`src/rtl/mem_arbiter_pkg.sv`:
```
// Shared types and constants for the instruction/data cache-port arbiter.
package mem_arbiter_pkg;

  localparam int ADDR_W          = 16;
  localparam int DATA_W          = 16;
  localparam int CNT_W           = 8;
  localparam int TIMEOUT_CYC_DEF = 64;

  typedef enum logic [1:0] {
    IDLE   = 2'b00,
    BUSY_I = 2'b01,
    BUSY_D = 2'b10,
    ABORT  = 2'b11
  } arb_state_e;

  typedef enum logic {
    SIDE_I = 1'b0,
    SIDE_D = 1'b1
  } side_e;

  typedef struct packed {
    logic              rd;
    logic              wr;
    logic [ADDR_W-1:0] addr;
    logic [DATA_W-1:0] data;
  } cache_req_t;

  function automatic side_e side_of(input logic is_d);
    return is_d ? SIDE_D : SIDE_I;
  endfunction

endpackage

```
`src/rtl/mem_arbiter_if.sv`:
```
// Requester and cache-controller signals of the arbiter; slave = arbiter, master = environment.
interface mem_arbiter_if;
  import mem_arbiter_pkg::*;

  logic              i_rd;
  logic [ADDR_W-1:0] i_addr;
  logic              i_done;
  logic [DATA_W-1:0] i_data_out;
  logic              i_hit;
  logic              i_err;

  logic              d_rd;
  logic              d_wr;
  logic [ADDR_W-1:0] d_addr;
  logic [DATA_W-1:0] d_data_in;
  logic              d_done;
  logic [DATA_W-1:0] d_data_out;
  logic              d_hit;
  logic              d_err;

  logic [ADDR_W-1:0] c_addr;
  logic [DATA_W-1:0] c_data_in;
  logic              c_rd;
  logic              c_wr;
  logic              c_done;
  logic [DATA_W-1:0] c_data_out;
  logic              c_hit;
  logic              c_err;

  modport slave (
    input  i_rd, i_addr, d_rd, d_wr, d_addr, d_data_in,
    input  c_done, c_data_out, c_hit, c_err,
    output i_done, i_data_out, i_hit, i_err,
    output d_done, d_data_out, d_hit, d_err,
    output c_addr, c_data_in, c_rd, c_wr
  );

  modport master (
    output i_rd, i_addr, d_rd, d_wr, d_addr, d_data_in,
    output c_done, c_data_out, c_hit, c_err,
    input  i_done, i_data_out, i_hit, i_err,
    input  d_done, d_data_out, d_hit, d_err,
    input  c_addr, c_data_in, c_rd, c_wr
  );

endinterface

```
`src/rtl/mem_arb_timer.sv`:
```
// Wait-cycle counter for an outstanding cache access; expire flags the last allowed cycle.
module mem_arb_timer
  import mem_arbiter_pkg::*;
#(
  parameter int LIMIT = TIMEOUT_CYC_DEF
) (
  input  logic clk,
  input  logic rst,
  input  logic load,
  input  logic count,
  output logic expire
);

  logic [CNT_W-1:0] cnt;

  always_ff @(posedge clk or negedge rst) begin
    if (!rst)       cnt <= '0;
    else if (load)  cnt <= '0;
    else if (count) cnt <= cnt + 1'b1;
  end

  assign expire = count & (cnt == CNT_W'(LIMIT - 1));

endmodule

```
`src/rtl/mem_arbiter.sv`:
```
// Arbitrates instruction and data requesters onto a single cache controller port.
// Define MEM_ARBITER_RR_EN for round-robin tie-breaking; default build gives data side priority.
module mem_arbiter
  import mem_arbiter_pkg::*;
#(
  parameter int TIMEOUT_CYC = TIMEOUT_CYC_DEF
) (
  input  logic         clk,
  input  logic         rst,
  mem_arbiter_if.slave bus,
  output logic         busy
);

  arb_state_e state, state_nxt;
  side_e      owner;
  cache_req_t held, idle_req, cur;
  logic       d_bad, i_req, d_req, win_d, win_i, grant;
  logic       latch, tmr_load, tmr_count, expire;
  logic       rsp_en, rsp_done, rsp_err;
  side_e      rsp_side;

  // A data request with both rd and wr set is rejected and never competes.
  assign d_bad = bus.d_rd & bus.d_wr;
  assign i_req = bus.i_rd;
  assign d_req = (bus.d_rd | bus.d_wr) & ~d_bad;

`ifdef MEM_ARBITER_RR_EN
  side_e last;

  always_ff @(posedge clk or negedge rst) begin
    if (!rst)                       last <= SIDE_I;
    else if (state == IDLE && grant) last <= side_of(win_d);
  end

  assign win_d = d_req & (~i_req | (last == SIDE_I));
`else
  assign win_d = d_req;
`endif

  assign win_i = i_req & ~win_d;
  assign grant = win_i | win_d;

  always_comb begin
    idle_req = '0;
    if (win_d)
      idle_req = '{rd: bus.d_rd, wr: bus.d_wr, addr: bus.d_addr, data: bus.d_data_in};
    else if (win_i)
      idle_req = '{rd: 1'b1, wr: 1'b0, addr: bus.i_addr, data: 16'd0};
  end

  always_comb begin
    state_nxt = state;
    cur       = '0;
    latch     = 1'b0;
    tmr_load  = 1'b0;
    tmr_count = 1'b0;
    rsp_en    = 1'b0;
    rsp_done  = 1'b0;
    rsp_err   = 1'b0;
    rsp_side  = SIDE_I;
    case (state)
      IDLE: begin
        if (grant) begin
          cur      = idle_req;
          rsp_side = side_of(win_d);
          if (bus.c_done | bus.c_err) begin
            rsp_en   = 1'b1;
            rsp_done = bus.c_done;
            rsp_err  = bus.c_err;
          end else begin
            latch     = 1'b1;
            tmr_load  = 1'b1;
            state_nxt = win_d ? BUSY_D : BUSY_I;
          end
        end
      end
      BUSY_I, BUSY_D: begin
        cur       = held;
        rsp_side  = owner;
        tmr_count = 1'b1;
        if (bus.c_done | bus.c_err) begin
          rsp_en    = 1'b1;
          rsp_done  = bus.c_done;
          rsp_err   = bus.c_err;
          state_nxt = IDLE;
        end else if (expire) begin
          state_nxt = ABORT;
        end
      end
      ABORT: begin
        rsp_side  = owner;
        rsp_en    = 1'b1;
        rsp_err   = 1'b1;
        state_nxt = IDLE;
      end
      default: state_nxt = IDLE;
    endcase
  end

  // Zero-wait hits pass inputs straight through, so outputs are forced low while in reset.
  always_comb begin
    bus.c_rd       = 1'b0;
    bus.c_wr       = 1'b0;
    bus.c_addr     = '0;
    bus.c_data_in  = '0;
    bus.i_done     = 1'b0;
    bus.i_err      = 1'b0;
    bus.i_hit      = 1'b0;
    bus.i_data_out = '0;
    bus.d_done     = 1'b0;
    bus.d_err      = 1'b0;
    bus.d_hit      = 1'b0;
    bus.d_data_out = '0;
    if (rst) begin
      bus.c_rd      = cur.rd;
      bus.c_wr      = cur.wr & ~cur.rd;
      bus.c_addr    = cur.addr;
      bus.c_data_in = cur.data;
      if (rsp_en && rsp_side == SIDE_I) begin
        bus.i_done = rsp_done;
        bus.i_err  = rsp_err;
        if (rsp_done) begin
          bus.i_data_out = bus.c_data_out;
          bus.i_hit      = bus.c_hit;
        end
      end
      if (rsp_en && rsp_side == SIDE_D) begin
        bus.d_done = rsp_done;
        bus.d_err  = rsp_err;
        if (rsp_done) begin
          bus.d_data_out = bus.c_data_out;
          bus.d_hit      = bus.c_hit;
        end
      end
      if (d_bad) bus.d_err = 1'b1;
    end
  end

  always_ff @(posedge clk or negedge rst) begin
    if (!rst) begin
      state <= IDLE;
      owner <= SIDE_I;
      held  <= '0;
    end else begin
      state <= state_nxt;
      if (latch) begin
        held  <= idle_req;
        owner <= side_of(win_d);
      end
    end
  end

  mem_arb_timer #(.LIMIT(TIMEOUT_CYC)) u_timer (
    .clk    (clk),
    .rst    (rst),
    .load   (tmr_load),
    .count  (tmr_count),
    .expire (expire)
  );

  assign busy = (state != IDLE);

endmodule

```
`src/flat_wrapper.sv`:
```
// flat-port wrapper written by rule: the top's interface ports become plain ports
module mem_arbiter_flat import mem_arbiter_pkg::*;
#(
  parameter int TIMEOUT_CYC = TIMEOUT_CYC_DEF
)
  (clk, rst, busy, bus_i_rd, bus_i_addr, bus_d_rd, bus_d_wr, bus_d_addr, bus_d_data_in, bus_c_done, bus_c_data_out, bus_c_hit, bus_c_err, bus_i_done, bus_i_data_out, bus_i_hit, bus_i_err, bus_d_done, bus_d_data_out, bus_d_hit, bus_d_err, bus_c_addr, bus_c_data_in, bus_c_rd, bus_c_wr);
  mem_arbiter_if bus_i ();
  input  logic clk;
  input  logic rst;
  output logic busy;
  input wire logic [$bits(bus_i.i_rd)-1:0] bus_i_rd;
  input wire logic [$bits(bus_i.i_addr)-1:0] bus_i_addr;
  input wire logic [$bits(bus_i.d_rd)-1:0] bus_d_rd;
  input wire logic [$bits(bus_i.d_wr)-1:0] bus_d_wr;
  input wire logic [$bits(bus_i.d_addr)-1:0] bus_d_addr;
  input wire logic [$bits(bus_i.d_data_in)-1:0] bus_d_data_in;
  input wire logic [$bits(bus_i.c_done)-1:0] bus_c_done;
  input wire logic [$bits(bus_i.c_data_out)-1:0] bus_c_data_out;
  input wire logic [$bits(bus_i.c_hit)-1:0] bus_c_hit;
  input wire logic [$bits(bus_i.c_err)-1:0] bus_c_err;
  output wire logic [$bits(bus_i.i_done)-1:0] bus_i_done;
  output wire logic [$bits(bus_i.i_data_out)-1:0] bus_i_data_out;
  output wire logic [$bits(bus_i.i_hit)-1:0] bus_i_hit;
  output wire logic [$bits(bus_i.i_err)-1:0] bus_i_err;
  output wire logic [$bits(bus_i.d_done)-1:0] bus_d_done;
  output wire logic [$bits(bus_i.d_data_out)-1:0] bus_d_data_out;
  output wire logic [$bits(bus_i.d_hit)-1:0] bus_d_hit;
  output wire logic [$bits(bus_i.d_err)-1:0] bus_d_err;
  output wire logic [$bits(bus_i.c_addr)-1:0] bus_c_addr;
  output wire logic [$bits(bus_i.c_data_in)-1:0] bus_c_data_in;
  output wire logic [$bits(bus_i.c_rd)-1:0] bus_c_rd;
  output wire logic [$bits(bus_i.c_wr)-1:0] bus_c_wr;
  assign bus_i.i_rd = bus_i_rd;
  assign bus_i.i_addr = bus_i_addr;
  assign bus_i.d_rd = bus_d_rd;
  assign bus_i.d_wr = bus_d_wr;
  assign bus_i.d_addr = bus_d_addr;
  assign bus_i.d_data_in = bus_d_data_in;
  assign bus_i.c_done = bus_c_done;
  assign bus_i.c_data_out = bus_c_data_out;
  assign bus_i.c_hit = bus_c_hit;
  assign bus_i.c_err = bus_c_err;
  assign bus_i_done = bus_i.i_done;
  assign bus_i_data_out = bus_i.i_data_out;
  assign bus_i_hit = bus_i.i_hit;
  assign bus_i_err = bus_i.i_err;
  assign bus_d_done = bus_i.d_done;
  assign bus_d_data_out = bus_i.d_data_out;
  assign bus_d_hit = bus_i.d_hit;
  assign bus_d_err = bus_i.d_err;
  assign bus_c_addr = bus_i.c_addr;
  assign bus_c_data_in = bus_i.c_data_in;
  assign bus_c_rd = bus_i.c_rd;
  assign bus_c_wr = bus_i.c_wr;
  mem_arbiter #(.TIMEOUT_CYC(TIMEOUT_CYC)) u_core (.clk(clk), .rst(rst), .bus(bus_i), .busy(busy));
endmodule
```
`config.mk`:
```
export PLATFORM = asap7
export DESIGN_NAME = mem_arbiter_flat
export DESIGN_NICKNAME = d
export VERILOG_FILES = /design/src/rtl/mem_arbiter_pkg.sv /design/src/rtl/mem_arbiter_if.sv /design/src/rtl/mem_arb_timer.sv /design/src/rtl/mem_arbiter.sv /design/src/flat_wrapper.sv
export SDC_FILE = /design/constraint.sdc
export NUM_CORES = 1
export LEC_CHECK = 0
export BUFFER_PORTS_ARGS = -buffer_cell BUFx3_ASAP7_75t_R
export CORE_AREA = 1 1 11.7 11.9
export CORNER = TC
export CTS_CLUSTER_DIAMETER = 5
export DETAILED_ROUTE_END_ITERATION = 10
export DIE_AREA = 0 0 12.7 12.9
export GPL_ROUTABILITY_DRIVEN = 0
export PLACE_DENSITY = 0.69
export SETUP_SLACK_MARGIN = 10.0
export SLEW_MARGIN = 20
export SYNTH_ARGS = -nofsm -noshare
export SYNTH_HDL_FRONTEND = slang
export SYNTH_HIERARCHICAL = 1
export SYNTH_MINIMUM_KEEP_SIZE = 0
export SYNTH_SLANG_ARGS = --single-unit
```
`constraint.sdc`:
```
# times in ps, capacitances in fF
create_clock -name clk -period 394 [get_ports clk]
set_input_delay 19.7 -clock clk [delete_from_list [all_inputs] [get_ports clk]]
set_output_delay 19.7 -clock clk [all_outputs]
set_load 5 [all_outputs]
```
`asap7_excerpts/config.mk`:
```
# Excerpt of asap7/config.mk
# A value set with ?= is a default, which the design's own settings replace.
export DONT_USE_CELLS          = *x1p*_ASAP7* *xp*_ASAP7*
export DONT_USE_CELLS          += SDF* ICG*
export IO_PLACER_H             ?= M4
export IO_PLACER_V             ?= M5
export MIN_ROUTING_LAYER       ?= M2
export MIN_CLK_ROUTING_LAYER   ?= M4
export MAX_ROUTING_LAYER       ?= M7
```
`asap7_excerpts/tech.lef`:
```
# Excerpt of asap7/lef/asap7_tech_1x_201209.lef
LAYER M2
  TYPE ROUTING ;
  DIRECTION HORIZONTAL ;
  WIDTH 0.018 ;
  PITCH 0.045 0.036 ;
END M2
LAYER M3
  TYPE ROUTING ;
  DIRECTION VERTICAL ;
  PITCH 0.036 ;
  WIDTH 0.018 ;
END M3
LAYER M4
  TYPE ROUTING ;
  DIRECTION HORIZONTAL ;
  PITCH 0.048 ;
  WIDTH 0.024 ;
END M4
LAYER M5
  TYPE ROUTING ;
  DIRECTION VERTICAL ;
  PITCH 0.048 ;
  WIDTH 0.024 ;
END M5
LAYER M6
  TYPE ROUTING ;
  DIRECTION HORIZONTAL ;
  PITCH 0.064 ;
  WIDTH 0.032 ;
END M6
LAYER M7
  TYPE ROUTING ;
  DIRECTION VERTICAL ;
  PITCH 0.064 ;
  WIDTH 0.032 ;
  TYPE ROUTING ;
  DIRECTION VERTICAL ;
END M7
# Excerpt of asap7/lef/asap7sc7p5t_28_R_1x_220121a.lef
SITE asap7sc7p5t
  CLASS CORE ;
  SIZE 0.054 BY 0.270 ;
END asap7sc7p5t
```
`asap7_excerpts/setRC.tcl`:
```
# Excerpt of asap7/setRC.tcl
# kohm/um and fF/um, for estimates until the routed wires are extracted.
set_layer_rc -layer M2 -resistance 4.62311E-02 -capacitance 1.84542E-01
set_layer_rc -layer M3 -resistance 3.63251E-02 -capacitance 1.53955E-01
set_layer_rc -layer M4 -resistance 2.03083E-02 -capacitance 1.89434E-01
set_layer_rc -layer M5 -resistance 1.93005E-02 -capacitance 1.71593E-01
set_layer_rc -layer M6 -resistance 1.18619E-02 -capacitance 1.76146E-01
set_layer_rc -layer M7 -resistance 1.25311E-02 -capacitance 1.47030E-01
set_wire_rc -signal -resistance 3.23151E-02 -capacitance 1.73323E-01
set_wire_rc -clock -resistance 5.13971E-02 -capacitance 1.44549E-01
```
`asap7_excerpts/cells.lib`:
```
/* An excerpt, not the whole library; the values are those that the flow read. It holds, for a
   selection of cell families, the type with the most instances after synthesis of the first run.
   Some cells of the worst setup path after synthesis of the first run are included. Delay tables
   are given for some arcs of that path, cut to the rows and columns near its slews and loads. Of an
   arc's conditions, only those that set its delay on the path are kept. All files have the units
   and conditions of the first. Other cells, attributes and tables are omitted. */
/* asap7/lib/NLDM/asap7sc7p5t_AO_RVT_TT_nldm_211120.lib.gz */
library (asap7sc7p5t_AO_RVT_TT_nldm_211120) {
  delay_model : table_lookup;
  capacitive_load_unit (1,ff);
  leakage_power_unit : "1pW";
  time_unit : "1ps";
  voltage_unit : "1V";
  input_threshold_pct_fall : 50;
  input_threshold_pct_rise : 50;
  nom_temperature : 25;
  nom_voltage : 0.7;
  output_threshold_pct_fall : 50;
  output_threshold_pct_rise : 50;
  slew_lower_threshold_pct_fall : 10;
  slew_lower_threshold_pct_rise : 10;
  slew_upper_threshold_pct_fall : 90;
  slew_upper_threshold_pct_rise : 90;
  operating_conditions (PVT_0P7V_25C) {
    process : 1;
    temperature : 25;
    voltage : 0.7;
  }
  cell (AO32x1_ASAP7_75t_R) {
    area : 0.11664;
    leakage_power () {
      value : 118.948;
    }
    pin (Y) {
      direction : output;
      function : "(A1 * A2 * A3) + (B1 * B2)";
      max_capacitance : 46.08;
    }
    pin (A1) {
      direction : input;
      capacitance : 0.502399;
    }
    pin (A2) {
      direction : input;
      capacitance : 0.416872;
    }
    pin (A3) {
      direction : input;
      capacitance : 0.465327;
    }
    pin (B1) {
      direction : input;
      capacitance : 0.443051;
    }
    pin (B2) {
      direction : input;
      capacitance : 0.401133;
    }
  }
}
/* asap7/lib/NLDM/asap7sc7p5t_INVBUF_RVT_TT_nldm_220122.lib.gz */
library (asap7sc7p5t_INVBUF_RVT_TT_nldm_211120) {
  lu_table_template (delay_template_7x7_x1) {
    variable_1 : input_net_transition;
    variable_2 : total_output_net_capacitance;
  }
  cell (BUFx2_ASAP7_75t_R) {
    area : 0.0729;
    pin (Y) {
      direction : output;
      function : "A";
      max_capacitance : 92.16;
      timing () {
        related_pin : "A";
        timing_sense : positive_unate;
        timing_type : combinational;
        cell_rise (delay_template_7x7_x1) {
          index_1 ("20, 40, 80");
          index_2 ("5.76, 11.52");
          values ( \
            "31.5351, 43.0399", \
            "37.1229, 48.6769", \
            "44.615, 56.2311" \
          );
        }
      }
    }
    pin (A) {
      direction : input;
      capacitance : 0.534279;
    }
  }
  cell (INVx1_ASAP7_75t_R) {
    area : 0.04374;
    leakage_power () {
      value : 51.1588;
    }
    pin (Y) {
      direction : output;
      function : "!A";
      max_capacitance : 46.08;
      timing () {
        related_pin : "A";
        timing_sense : negative_unate;
        timing_type : combinational;
        cell_fall (delay_template_7x7_x1) {
          index_1 ("20, 40, 80");
          index_2 ("2.88, 5.76");
          values ( \
            "18.4017, 27.697", \
            "24.5832, 35.049", \
            "33.1966, 47.1425" \
          );
        }
      }
    }
    pin (A) {
      direction : input;
      capacitance : 0.619928;
    }
  }
}
/* asap7/lib/NLDM/asap7sc7p5t_SEQ_RVT_TT_nldm_220123.lib */
library (asap7sc7p5t_SEQ_RVT_TT_nldm_220123) {
  lu_table_template (delay_template_7x7) {
    variable_1 : input_net_transition;
    variable_2 : total_output_net_capacitance;
  }
  cell (DFFASRHQNx1_ASAP7_75t_R) {
    area : 0.37908;
    leakage_power () {
      value : 288.555;
    }
    pin (QN) {
      direction : output;
      function : "IQN";
      max_capacitance : 46.08;
      timing () {
        related_pin : "CLK";
        timing_sense : non_unate;
        timing_type : rising_edge;
        cell_fall (delay_template_7x7) {
          index_1 ("5, 10");
          index_2 ("1.44, 2.88, 5.76");
          values ( \
            "58.133, 67.2161, 80.6453", \
            "59.8579, 68.9454, 82.3745" \
          );
        }
      }
    }
    pin (CLK) {
      direction : input;
      capacitance : 0.462899;
    }
    pin (D) {
      direction : input;
      capacitance : 0.561679;
    }
    pin (RESETN) {
      direction : input;
      capacitance : 0.73979;
    }
    pin (SETN) {
      direction : input;
      capacitance : 1.07945;
    }
    ff (IQN,IQNN) {
      clear : "!SETN";
      clocked_on : "CLK";
      next_state : "!D";
      preset : "!RESETN";
    }
  }
}
/* asap7/lib/NLDM/asap7sc7p5t_SIMPLE_RVT_TT_nldm_211120.lib.gz */
library (asap7sc7p5t_SIMPLE_RVT_TT_nldm_211120) {
  lu_table_template (delay_template_7x7_x1) {
    variable_1 : input_net_transition;
    variable_2 : total_output_net_capacitance;
  }
  cell (AND3x1_ASAP7_75t_R) {
    area : 0.08748;
    leakage_power () {
      value : 100.76;
    }
    pin (Y) {
      direction : output;
      function : "(A * B * C)";
      max_capacitance : 46.08;
      timing () {
        related_pin : "C";
        timing_sense : positive_unate;
        timing_type : combinational;
        cell_rise (delay_template_7x7_x1) {
          index_1 ("10, 20, 40");
          index_2 ("0.72, 1.44");
          values ( \
            "24.2844, 28.0267", \
            "26.0358, 29.7683", \
            "28.9377, 32.7618" \
          );
        }
      }
    }
    pin (A) {
      direction : input;
      capacitance : 0.589755;
    }
    pin (B) {
      direction : input;
      capacitance : 0.553015;
    }
    pin (C) {
      direction : input;
      capacitance : 0.55229;
    }
  }
  cell (OR4x1_ASAP7_75t_R) {
    area : 0.10206;
    pin (Y) {
      direction : output;
      function : "(A) + (B) + (C) + (D)";
      max_capacitance : 46.08;
      timing () {
        related_pin : "B";
        timing_sense : positive_unate;
        timing_type : combinational;
        cell_fall (delay_template_7x7_x1) {
          index_1 ("20, 40, 80");
          index_2 ("0.72, 1.44, 2.88, 5.76");
          values ( \
            "37.5363, 41.6042, 48.1986, 59.2439", \
            "42.1769, 46.2311, 52.866, 63.899", \
            "49.3899, 53.6617, 60.4896, 71.8317" \
          );
        }
      }
    }
    pin (A) {
      direction : input;
      capacitance : 0.596175;
    }
    pin (B) {
      direction : input;
      capacitance : 0.551855;
    }
    pin (C) {
      direction : input;
      capacitance : 0.547777;
    }
    pin (D) {
      direction : input;
      capacitance : 0.567232;
    }
  }
  cell (XOR2x2_ASAP7_75t_R) {
    area : 0.16038;
    pin (Y) {
      direction : output;
      function : "(A * !B) + (!A * B)";
      max_capacitance : 92.16;
      timing () {
        related_pin : "A";
        timing_sense : negative_unate;
        timing_type : combinational;
        when : "B";
        cell_rise (delay_template_7x7_x1) {
          index_1 ("10, 20, 40, 80");
          index_2 ("1.44, 2.88, 5.76");
          values ( \
            "33.7981, 37.603, 44.1245", \
            "37.0541, 40.8184, 47.3287", \
            "42.2355, 46.0374, 52.5525", \
            "49.7168, 53.4988, 60.0022" \
          );
        }
      }
    }
    pin (A) {
      direction : input;
      capacitance : 0.920837;
    }
    pin (B) {
      direction : input;
      capacitance : 0.972031;
    }
  }
}
```
# Cells and area after synthesis of the first run, for the excerpt's cell types
# synth_cell_usage
cell_type	count	area_um2
DFFASRHQNx1	45	17.059
INVx1	44	1.925
AND3x1	32	2.799
AO32x1	27	3.149
BUFx2	25	1.822
XOR2x2	5	0.802
OR4x1	1	0.102
types not in the excerpt (23)	184	18.677
total	363	46.335

# Worst setup path after synthesis of the first run, arc by arc
# No wires, ideal clock.
# synth_path_start
path_kind	flip-flop to flip-flop
launch_clk_at_ps	0.0
# synth_arcs
cell_type	arc	edge_in_out	input_slew_ps	fanout	load_cap_fF	cell_delay_ps
DFFASRHQNx1	CLK to QN	rise to fall	0.0	3	2.04	60.2
BUFx2	A to Y	fall to fall	32.1	10	6.23	36.9
XOR2x2	A to Y	fall to rise	25.6	10	5.16	47.4
BUFx2	A to Y	rise to rise	28.9	11	5.83	34.2
INVx1	A to Y	rise to fall	29.4	5	3.08	22.0
OR4x1	B to Y	fall to fall	26.5	2	1.61	43.9
INVx1	A to Y	fall to rise	20.5	1	0.55	10.8
AND3x1	C to Y	rise to rise	11.5	2	1.10	26.5
AND3x1	C to Y	rise to rise	16.5	1	0.56	24.6
AO21x1	B to Y	rise to rise	12.6	1	0.53	15.5
AND2x2	B to Y	rise to rise	10.1	1	0.56	18.9
# synth_capture
arrival_time_ps	340.8
t_required_ps	375.3
setup_slack_ps	34.4

==> results of run 1 <==
[per-layer routing]
metal  track usage  up-vias
M1               -     1657
M2           0.192     2303
M3           0.184      315
M4          0.0250      124
M5          0.0280        0
M6               0        0
M7               0        -
[final timing paths]
| kind | start | to | slack, ps | depth (start not counted) |
|---|---|---|---|---|
| min in group asynchronous | rst | u_core/held[31]$_DFFE_PN0P_ | 17 | 3 |
| max in group asynchronous | rst | u_core/held[4]$_DFFE_PN0P_ | 325 | 3 |
| hold / removal | bus_d_addr[1] | u_core/held[17]$_DFFE_PN0P_ | 2 | 3 |
| hold reg to reg | u_core/held[33]$_DFFE_PN0P_ | u_core/held[33]$_DFFE_PN0P_ | 59 | 1 |
| setup reg to reg | u_core/state[1]$_DFFE_PN0P_ | u_core/held[27]$_DFFE_PN0P_ | 78 | 5 |
| setup / recovery | u_core/state[1]$_DFFE_PN0P_ | bus_i_data_out[0] | 22 | 7 |
[logic make-up after synthesis]
logic type                 synth area share
AOI/OAI and AO/OA                     0.227
xor gates and xnor gates             0.0208
adders and majority gates           0.00283
buffers and inverters                0.0947
DFF                                   0.368
other                               0.00189
and+or+nand+nor                       0.285
[report_power, final]
group | total, W | switching [W] | internal, W | leakage [nW]
clock network | 0.0000813 | 0.0000455 | 0.0000358 | 1.06
registers | 0.000165 | 0.0000189 | 0.000146 | 7.59
logic | 0.000201 | 0.000103 | 0.0000977 | 46.1
[cells in the mapped netlist, types with 16 or more instances]
master and n:
AND2x2_ASAP7_75t_R 24, AND3x1_ASAP7_75t_R 32, AND3x2_ASAP7_75t_R 29, AO21x1_ASAP7_75t_R 21, AO22x1_ASAP7_75t_R 16, AO32x1_ASAP7_75t_R 27
BUFx2_ASAP7_75t_R 25, DFFASRHQNx1_ASAP7_75t_R 45, INVx1_ASAP7_75t_R 44, NAND2x1_ASAP7_75t_R 24, OA21x2_ASAP7_75t_R 19
[flip-flops by register name, indices dropped and copies added, names as in the netlist]
| register | flops |
|---|---|
| u_core/state | 2 |
| u_core/u_timer/cnt | 8 |
| u_core/held | 34 |
| u_core/owner | 1 |
[cell type report]
| cell class | instances | area, sq um | area share |
|---|---|---|---|
| Clock buffer | 6 | 0.714 | 0.0110 |
| Clock inverter | 2 | 0.146 | 0.00224 |
| Inverter | 45 | 1.98 | 0.0305 |
| Multi-Input combinational cell | 242 | 24.8 | 0.381 |
| Sequential cell | 45 | 17.1 | 0.262 |
| Tap cell | 80 | 2.33 | 0.0359 |
| Tie cell | 45 | 1.97 | 0.0303 |
| Timing Repair Buffer | 189 | 16.0 | 0.246 |
[stage by stage]
step           hold slack, ps  utilization  instances  worst slack [ps]
6_report                 1.82        0.566        654              22.1
5_1_grt                 0.652        0.566        654              12.1
4_1_cts                 0.895        0.564        652              12.7
3_5_place_dp             31.6        0.533        607              63.1
3_3_place_gp             31.2        0.533        607              69.9
2_1_floorplan           -1.46            -        406              34.4
[worst max-delay path, cell delays in order, from the launching register on]
cell	delay, ps
DFFASRHQNx1_ASAP7_75t_R	75
AND2x4_ASAP7_75t_R	40
INVx2_ASAP7_75t_R	21
OR3x1_ASAP7_75t_R	22
AND4x1_ASAP7_75t_R	32
BUFx5_ASAP7_75t_R	41
AND3x2_ASAP7_75t_R	34
BUFx3_ASAP7_75t_R	24
[layout by cell type, fill, tap and decap left out, types with 2 or more instances in the layout]
cell                     netlist  layout
AND4x1_ASAP7_75t_R            10      10
OR2x2_ASAP7_75t_R              3       3
INVx3_ASAP7_75t_R              0       2
AO32x1_ASAP7_75t_R            27      27
AO221x1_ASAP7_75t_R            7       7
NAND2x1_ASAP7_75t_R           24      24
AND2x4_ASAP7_75t_R             2       2
OA21x2_ASAP7_75t_R            19      19
BUFx2_ASAP7_75t_R             25      37
TIEHIx1_ASAP7_75t_R            2      45
AND3x2_ASAP7_75t_R            29      29
AND3x1_ASAP7_75t_R            32      32
DFFASRHQNx1_ASAP7_75t_R       45      45
BUFx4_ASAP7_75t_R              0       5
OR3x1_ASAP7_75t_R              4       4
NOR2x1_ASAP7_75t_R            10      10
AO22x1_ASAP7_75t_R            16      16
AO21x1_ASAP7_75t_R            21      21
BUFx3_ASAP7_75t_R              0     151
XOR2x2_ASAP7_75t_R             5       5
AND2x2_ASAP7_75t_R            24      24
INVx1_ASAP7_75t_R             44      44
[timing repair]
action                                  4_1_cts  5_1_grt
pin swaps                                     0        0
hold buffers                                 36        1
endpoints found under the hold margin        34        1
setup buffers                                 1        1
gates resized for setup                       0        3
endpoints found under the setup margin       36       36
==> run summary, run 1 <==
## Die
* 145 — number of ports placed on the die boundary
* 40 — Row Count
* 164 sq um — overall die area
* 12.9 um — Die H
* 12.7 um — Die Span X
* 0.403 — starting utilization of the core area
* 115 sq um — core box area

## Worst setup path
* output port — endpoint type of the worst setup path
* 374 ps — data required time of the worst path
* 352 ps — worst endpoint data arrival time
* 36 — crit path max fanout
* reg -> out — kind of critical path
* flip-flop — startpoint type of the worst setup path

## CTS
* BUFx4_ASAP7_75t_R — Clock Root Buffer
* 45 — sink count of the clock tree
* built — TritonCTS clock tree
* 57 ps — source-to-sink clock delay at the later pin of the worst-skew pair
* 29 ps — Clock Pin Slew Worst Setup and Hold Paths
* 5 — cts bufs inserted
* 2 — # H-tree levels
* 2 — number of buffers between clock root and the deepest sink

## Synthesis
* DFFASRHQNx1_ASAP7_75t_R — post-synth top area cell
* DFFASRHQNx1_ASAP7_75t_R (37%), AO32x1_ASAP7_75t_R (6.8%), AND3x2_ASAP7_75t_R (6.4%) — synth top area cells
* 0.128 sq um — mean instance size in the synthesized netlist
* 46.3 sq um — Synth Cell Area
* 0.368 — top cell type's share of synthesized area
* 34 — Yosys Warn Count
* DFFASRHQNx1_ASAP7_75t_R — dominant synthesized flop cell
* 45 — flop and latch count out of synthesis
* 30 — post-synthesis cell type count
* 0.368 — sequential fraction of the synthesis area
* 1.00 — fraction of registers with async set/reset
* 363 — Post-Syn Instances

## Timing
* 2690 MHz — peak clock frequency supported by timing
* 0 — final number of max-transition violations
* 0.944 — period utilization
* 0.458 — Relative slew margins
* 372 ps — time the worst path needs with I/O delays and setup
* 0 — number of failing setup endpoints in the final timing report
* 0 — count of final hold-check violations
* no — RSZ-0062 raised after global routing
* 3.98 ps — clock tree skew after final layout
* 173 ps — slew at the pin closest to its max-slew limit
* 0 ps — Post-Route Setup TNS

## Global route
* 0.0882 — Tot GR Track Use
* 55 — maximum number of pins on one net before global-route repair
* 1940 um — global-route wire length before repair
* 4136 — number of global-route vias before repair
* 0 — global-route congestion overflow total

## Placed design
* 61.3 sq um — placed cell area
* 144 — quantity of I/O buffers inserted on ports
* 843 um — dpl hpwl

## Flow run
* 0 — number of maximum-capacitance constraint violations

## Routing
* 0 — residual DRC count
* 603 um — M3 routed WL
* 1210 um — final routed wirelength across all metal layers
* 6.73 — Via-to-Cell Ratio
* 100 um — total length of routed M4 wires
* 0 — number of nets with antenna violations after detailed routing
* 4399 — overall via count from detail_route
* 3 — number of search-and-repair iterations in the first detailed-routing pass
* 176 — detailed router's first-iteration violation count
* M5 — top layer used by detailed routing
* 420 um — M2 wire length
* 1.85 um — average wire length per cell after detail routing

## Power
* 6880 nW/um^2 — power density normalized to cell area
* 0.000447 W — overall power of the completed layout
* 54.7 nW — leakage
* 2.74 mV — maximum resistive drop on vdd

## Cells and area
* 65.0 sq um — fin area
* 40.3% — layout overhead on the synthesized area
* 0.497 — ratio of cells with drive above 1 in the final layout
* 662 — Filler cells
* 0 — count of antenna diodes in the layout
* 645 — Final nets

## Outcome
* finished clean — status

## Worst hold path
* in -> reg — worst min-delay path category

No activity file was read; power rests on OpenSTA's default activity.
==> run 2: changes to the inputs <==
--- a/config.mk
+++ b/config.mk
@@ -13,7 +13,7 @@
 export DIE_AREA = 0 0 12.7 12.9
 export GPL_ROUTABILITY_DRIVEN = 0
 export PLACE_DENSITY = 0.69
-export SETUP_SLACK_MARGIN = 10.0
+export SETUP_SLACK_MARGIN = 50.0
 export SLEW_MARGIN = 20
 export SYNTH_ARGS = -nofsm -noshare
 export SYNTH_HDL_FRONTEND = slang
==> constraint.sdc (replaced) <==
# times in ps, capacitances in fF
create_clock -name clk -period 400 [get_ports clk]
set_input_delay 20 -clock clk [delete_from_list [all_inputs] [get_ports clk]]
set_output_delay 20 -clock clk [all_outputs]
set_load 5 [all_outputs]
==> run 2 against run 1 <==
Via count rose by 0.55%; total power fell by 0.62%; non-clock buffer count rose by 11; clock power fell by 2.8%; design area rose by 1.9%; global-route usage rose by 0.32 points; routed wire length rose by 3.9%.
==> run summary, run 2 (synthesis results as in run 1) <==
## Outcome
* finished clean — status, unchanged

## Worst setup path
* u_core/state[0]$_DFFE_PN0P_ — end of the worst register-to-register path, was u_core/held[27]$_DFFE_PN0P_
* 9 — worst reg2reg path depth, was 5
* reg -> out — kind of critical path, unchanged
* 333 ps — worst endpoint data arrival time, was 352 ps
* output port — endpoint type of the worst setup path, unchanged
* 36 — crit path max fanout, unchanged
* flip-flop — startpoint type of the worst setup path, unchanged
* 77 ps — flop-to-flop setup slack, was 78 ps
* u_core/state[0]$_DFFE_PN0P_ — beginning of the worst register-to-register path, was u_core/state[1]$_DFFE_PN0P_
* 380 ps — data required time of the worst path, was 374 ps

## Cells and area
* u_core/held — most flop-heavy register, unchanged
* 34 — max FFs per register, unchanged
* u_core/held x34, u_core/u_timer/cnt x8, u_core/state x2 — top flop regs, unchanged
* 0.577 — final cell utilization of the core, was 0.566
* 657 — Final nets, was 645
* 649 — Filler cells, was 662
* 66.3 sq um — fin area, was 65.0 sq um
* 0 — count of antenna diodes in the layout, unchanged
* BUFx3_ASAP7_75t_R — leading cell type in the layout, fill and taps excluded, unchanged
* 0.509 — ratio of cells with drive above 1 in the final layout, was 0.497
* BUFx3_ASAP7_75t_R (153), DFFASRHQNx1_ASAP7_75t_R (45), TIEHIx1_ASAP7_75t_R (45), BUFx2_ASAP7_75t_R (44), INVx1_ASAP7_75t_R (44) — commonest cells after routing, fill and taps aside, was BUFx3_ASAP7_75t_R (151), DFFASRHQNx1_ASAP7_75t_R (45), TIEHIx1_ASAP7_75t_R (45), INVx1_ASAP7_75t_R (44), BUFx2_ASAP7_75t_R (37)
* 43.0% — layout overhead on the synthesized area, was 40.3%

## CTS
* 2 — number of buffers between clock root and the deepest sink, unchanged
* 29 ps — Clock Pin Slew Worst Setup and Hold Paths, about the same
* 5 — cts bufs inserted, unchanged
* 45 — sink count of the clock tree, unchanged
* 58 ps — source-to-sink clock delay at the later pin of the worst-skew pair, was 57 ps
* built — TritonCTS clock tree, unchanged
* 2 — # H-tree levels, unchanged
* BUFx4_ASAP7_75t_R — Clock Root Buffer, unchanged

## Timing
* 0 ps — Post-Route Setup TNS, unchanged
* 353 ps — time the worst path needs with I/O delays and setup
* 0 — final number of max-transition violations, unchanged
* 46.7 ps — Final WS setup, was 22.1 ps
* 3.83 ps — clock tree skew after final layout, was 3.98 ps
* 0.883 — period utilization
* 0 — number of failing setup endpoints in the final timing report, unchanged
* 170 ps — slew at the pin closest to its max-slew limit, was 173 ps
* yes — RSZ-0062 raised after global routing, was no
* 0 — count of final hold-check violations, unchanged
* 2830 MHz — peak clock frequency supported by timing
* 0.469 — Relative slew margins, was 0.458

## Worst hold path
* in -> reg — worst min-delay path category, unchanged
* 3 — number of cells on the worst hold path, unchanged
* bus_d_addr[8] — worst min-delay path startpoint, was bus_d_addr[1]
* u_core/held[24]$_DFFE_PN0P_ — endpoint of the worst hold path, was u_core/held[17]$_DFFE_PN0P_

## Routing
* 4 — number of search-and-repair iterations in the first detailed-routing pass, was 3
* 1.88 um — average wire length per cell after detail routing, was 1.85 um
* 6.64 — Via-to-Cell Ratio, was 6.73
* 4423 — overall via count from detail_route, was 4399
* 1250 um — final routed wirelength across all metal layers, was 1210 um
* 0 — number of nets with antenna violations after detailed routing, unchanged
* 156 — detailed router's first-iteration violation count, was 176
* 0 — residual DRC count, unchanged

## Global route
* 4365 — number of global-route vias before repair, was 4136
* 60 — maximum number of pins on one net before global-route repair, was 55
* 0.0914 — Tot GR Track Use, was 0.0882
* 0 — global-route congestion overflow total, unchanged
* 2020 um — global-route wire length before repair, was 1940 um

## Die
* 12.9 um — Die H, unchanged
* 145 — number of ports placed on the die boundary, unchanged
* 115 sq um — core box area, unchanged
* 12.7 um — Die Span X, unchanged
* 40 — Row Count, unchanged
* 164 sq um — overall die area, unchanged
* 0.403 — starting utilization of the core area, unchanged

## Power
* 0.000444 W — overall power of the completed layout, was 0.000447 W
* 6710 nW/um^2 — power density normalized to cell area, was 6880 nW/um^2
* 2.53 mV — maximum resistive drop on vdd, was 2.74 mV
* 56.6 nW — leakage, was 54.7 nW

## Placed design
* 865 um — dpl hpwl, was 843 um
* 61.3 sq um — placed cell area, unchanged
* 70.3 ps — post-placement worst setup slack, was 63.1 ps
* 144 — quantity of I/O buffers inserted on ports, unchanged

## Flow run
* 0 — number of maximum-capacitance constraint violations, unchanged

[run 2: cell count changes in the layout (fill, tap and decap cells not counted), moves of 2 or more]
cell,before,now
BUFx2_ASAP7_75t_R,37,44
INVx3_ASAP7_75t_R,2,0
BUFx3_ASAP7_75t_R,151,153
INVx5_ASAP7_75t_R,0,2
[run 2: repair_timing]
| action | CTS | global route |
|---|---|---|
| setup buffers | 6 | 0 |
| gates resized for setup | 7 | 3 |
| pin swaps | 1 | 0 |
| hold buffers | 39 | 5 |
| endpoints found under the setup margin | 41 | 70 |
| gates cloned | 1 | 0 |
| hold endpoints to repair | 32 | 5 |
[run 2: worst max-delay path by stage]
stage / end / slack [ps] / from / cells after the start
after CTS: bus_c_wr / 46 / u_core/state[0]$_DFFE_PN0P_ / 6
after detailed placement: bus_d_data_out[14] / 70 / u_core/state[0]$_DFFE_PN0P_ / 7
after global routing: bus_d_data_out[14] / 38 / u_core/state[1]$_DFFE_PN0P_ / 7
after global placement: bus_i_data_out[5] / 75 / u_core/state[0]$_DFFE_PN0P_ / 7
final: bus_d_data_out[14] / 47 / u_core/state[1]$_DFFE_PN0P_ / 7
after floorplan: u_core/state[0]$_DFFE_PN0P_ / 53 / u_core/state[1]$_DFFE_PN0P_ / 10
[run 2: per-stage QoR]
step / hold WS (ps) / std cells
after floorplan: -1.16 / 406
after global placement: 27.1 / 607
after detailed placement: 27.2 / 607
after CTS: 0.541 / 661
after global routing: 0.237 / 666
final: 1.10 / 666
[run 2: cell type report]
type	instances	area [sq um]	area share
clock buffers	5	0.510	0.00770
clock inverters	3	0.321	0.00484
inverters	45	1.98	0.0299
multi-input cells	243	25.0	0.378
flip-flops and latches	45	17.1	0.257
well taps	80	2.33	0.0352
tie cells	45	1.97	0.0297
repair buffers	200	17.1	0.257
[run 2: power by group]
| group | internal [W] | leakage [nW] | switching, W |
|---|---|---|---|
| combinational | 0.0000995 | 48.0 | 0.000104 |
| sequential | 0.000144 | 7.59 | 0.0000184 |
| clock | 0.0000279 | 1.01 | 0.0000511 |
[run 2: metal layers]
layer  up-vias  routed length [um]  part of all wire  GRT usage
M1        1682                   -                 -          -
M2        2332                 433              0.35      0.189
M3         299                 645              0.51      0.202
M4         110                  89             0.071     0.0255
M5           0                  86             0.069     0.0268
M6           0                   0                 0          0
M7           -                   0                 0          0
[run 2: worst max-delay path, cell delays in order, from the launching register on]
cell and delay [ps]:
DFFASRHQNx1_ASAP7_75t_R 78, AND2x6_ASAP7_75t_R 34, INVx2_ASAP7_75t_R 14, OR3x1_ASAP7_75t_R 21, AND4x1_ASAP7_75t_R 35, BUFx10_ASAP7_75t_R 32, AND3x2_ASAP7_75t_R 32, BUFx3_ASAP7_75t_R 24
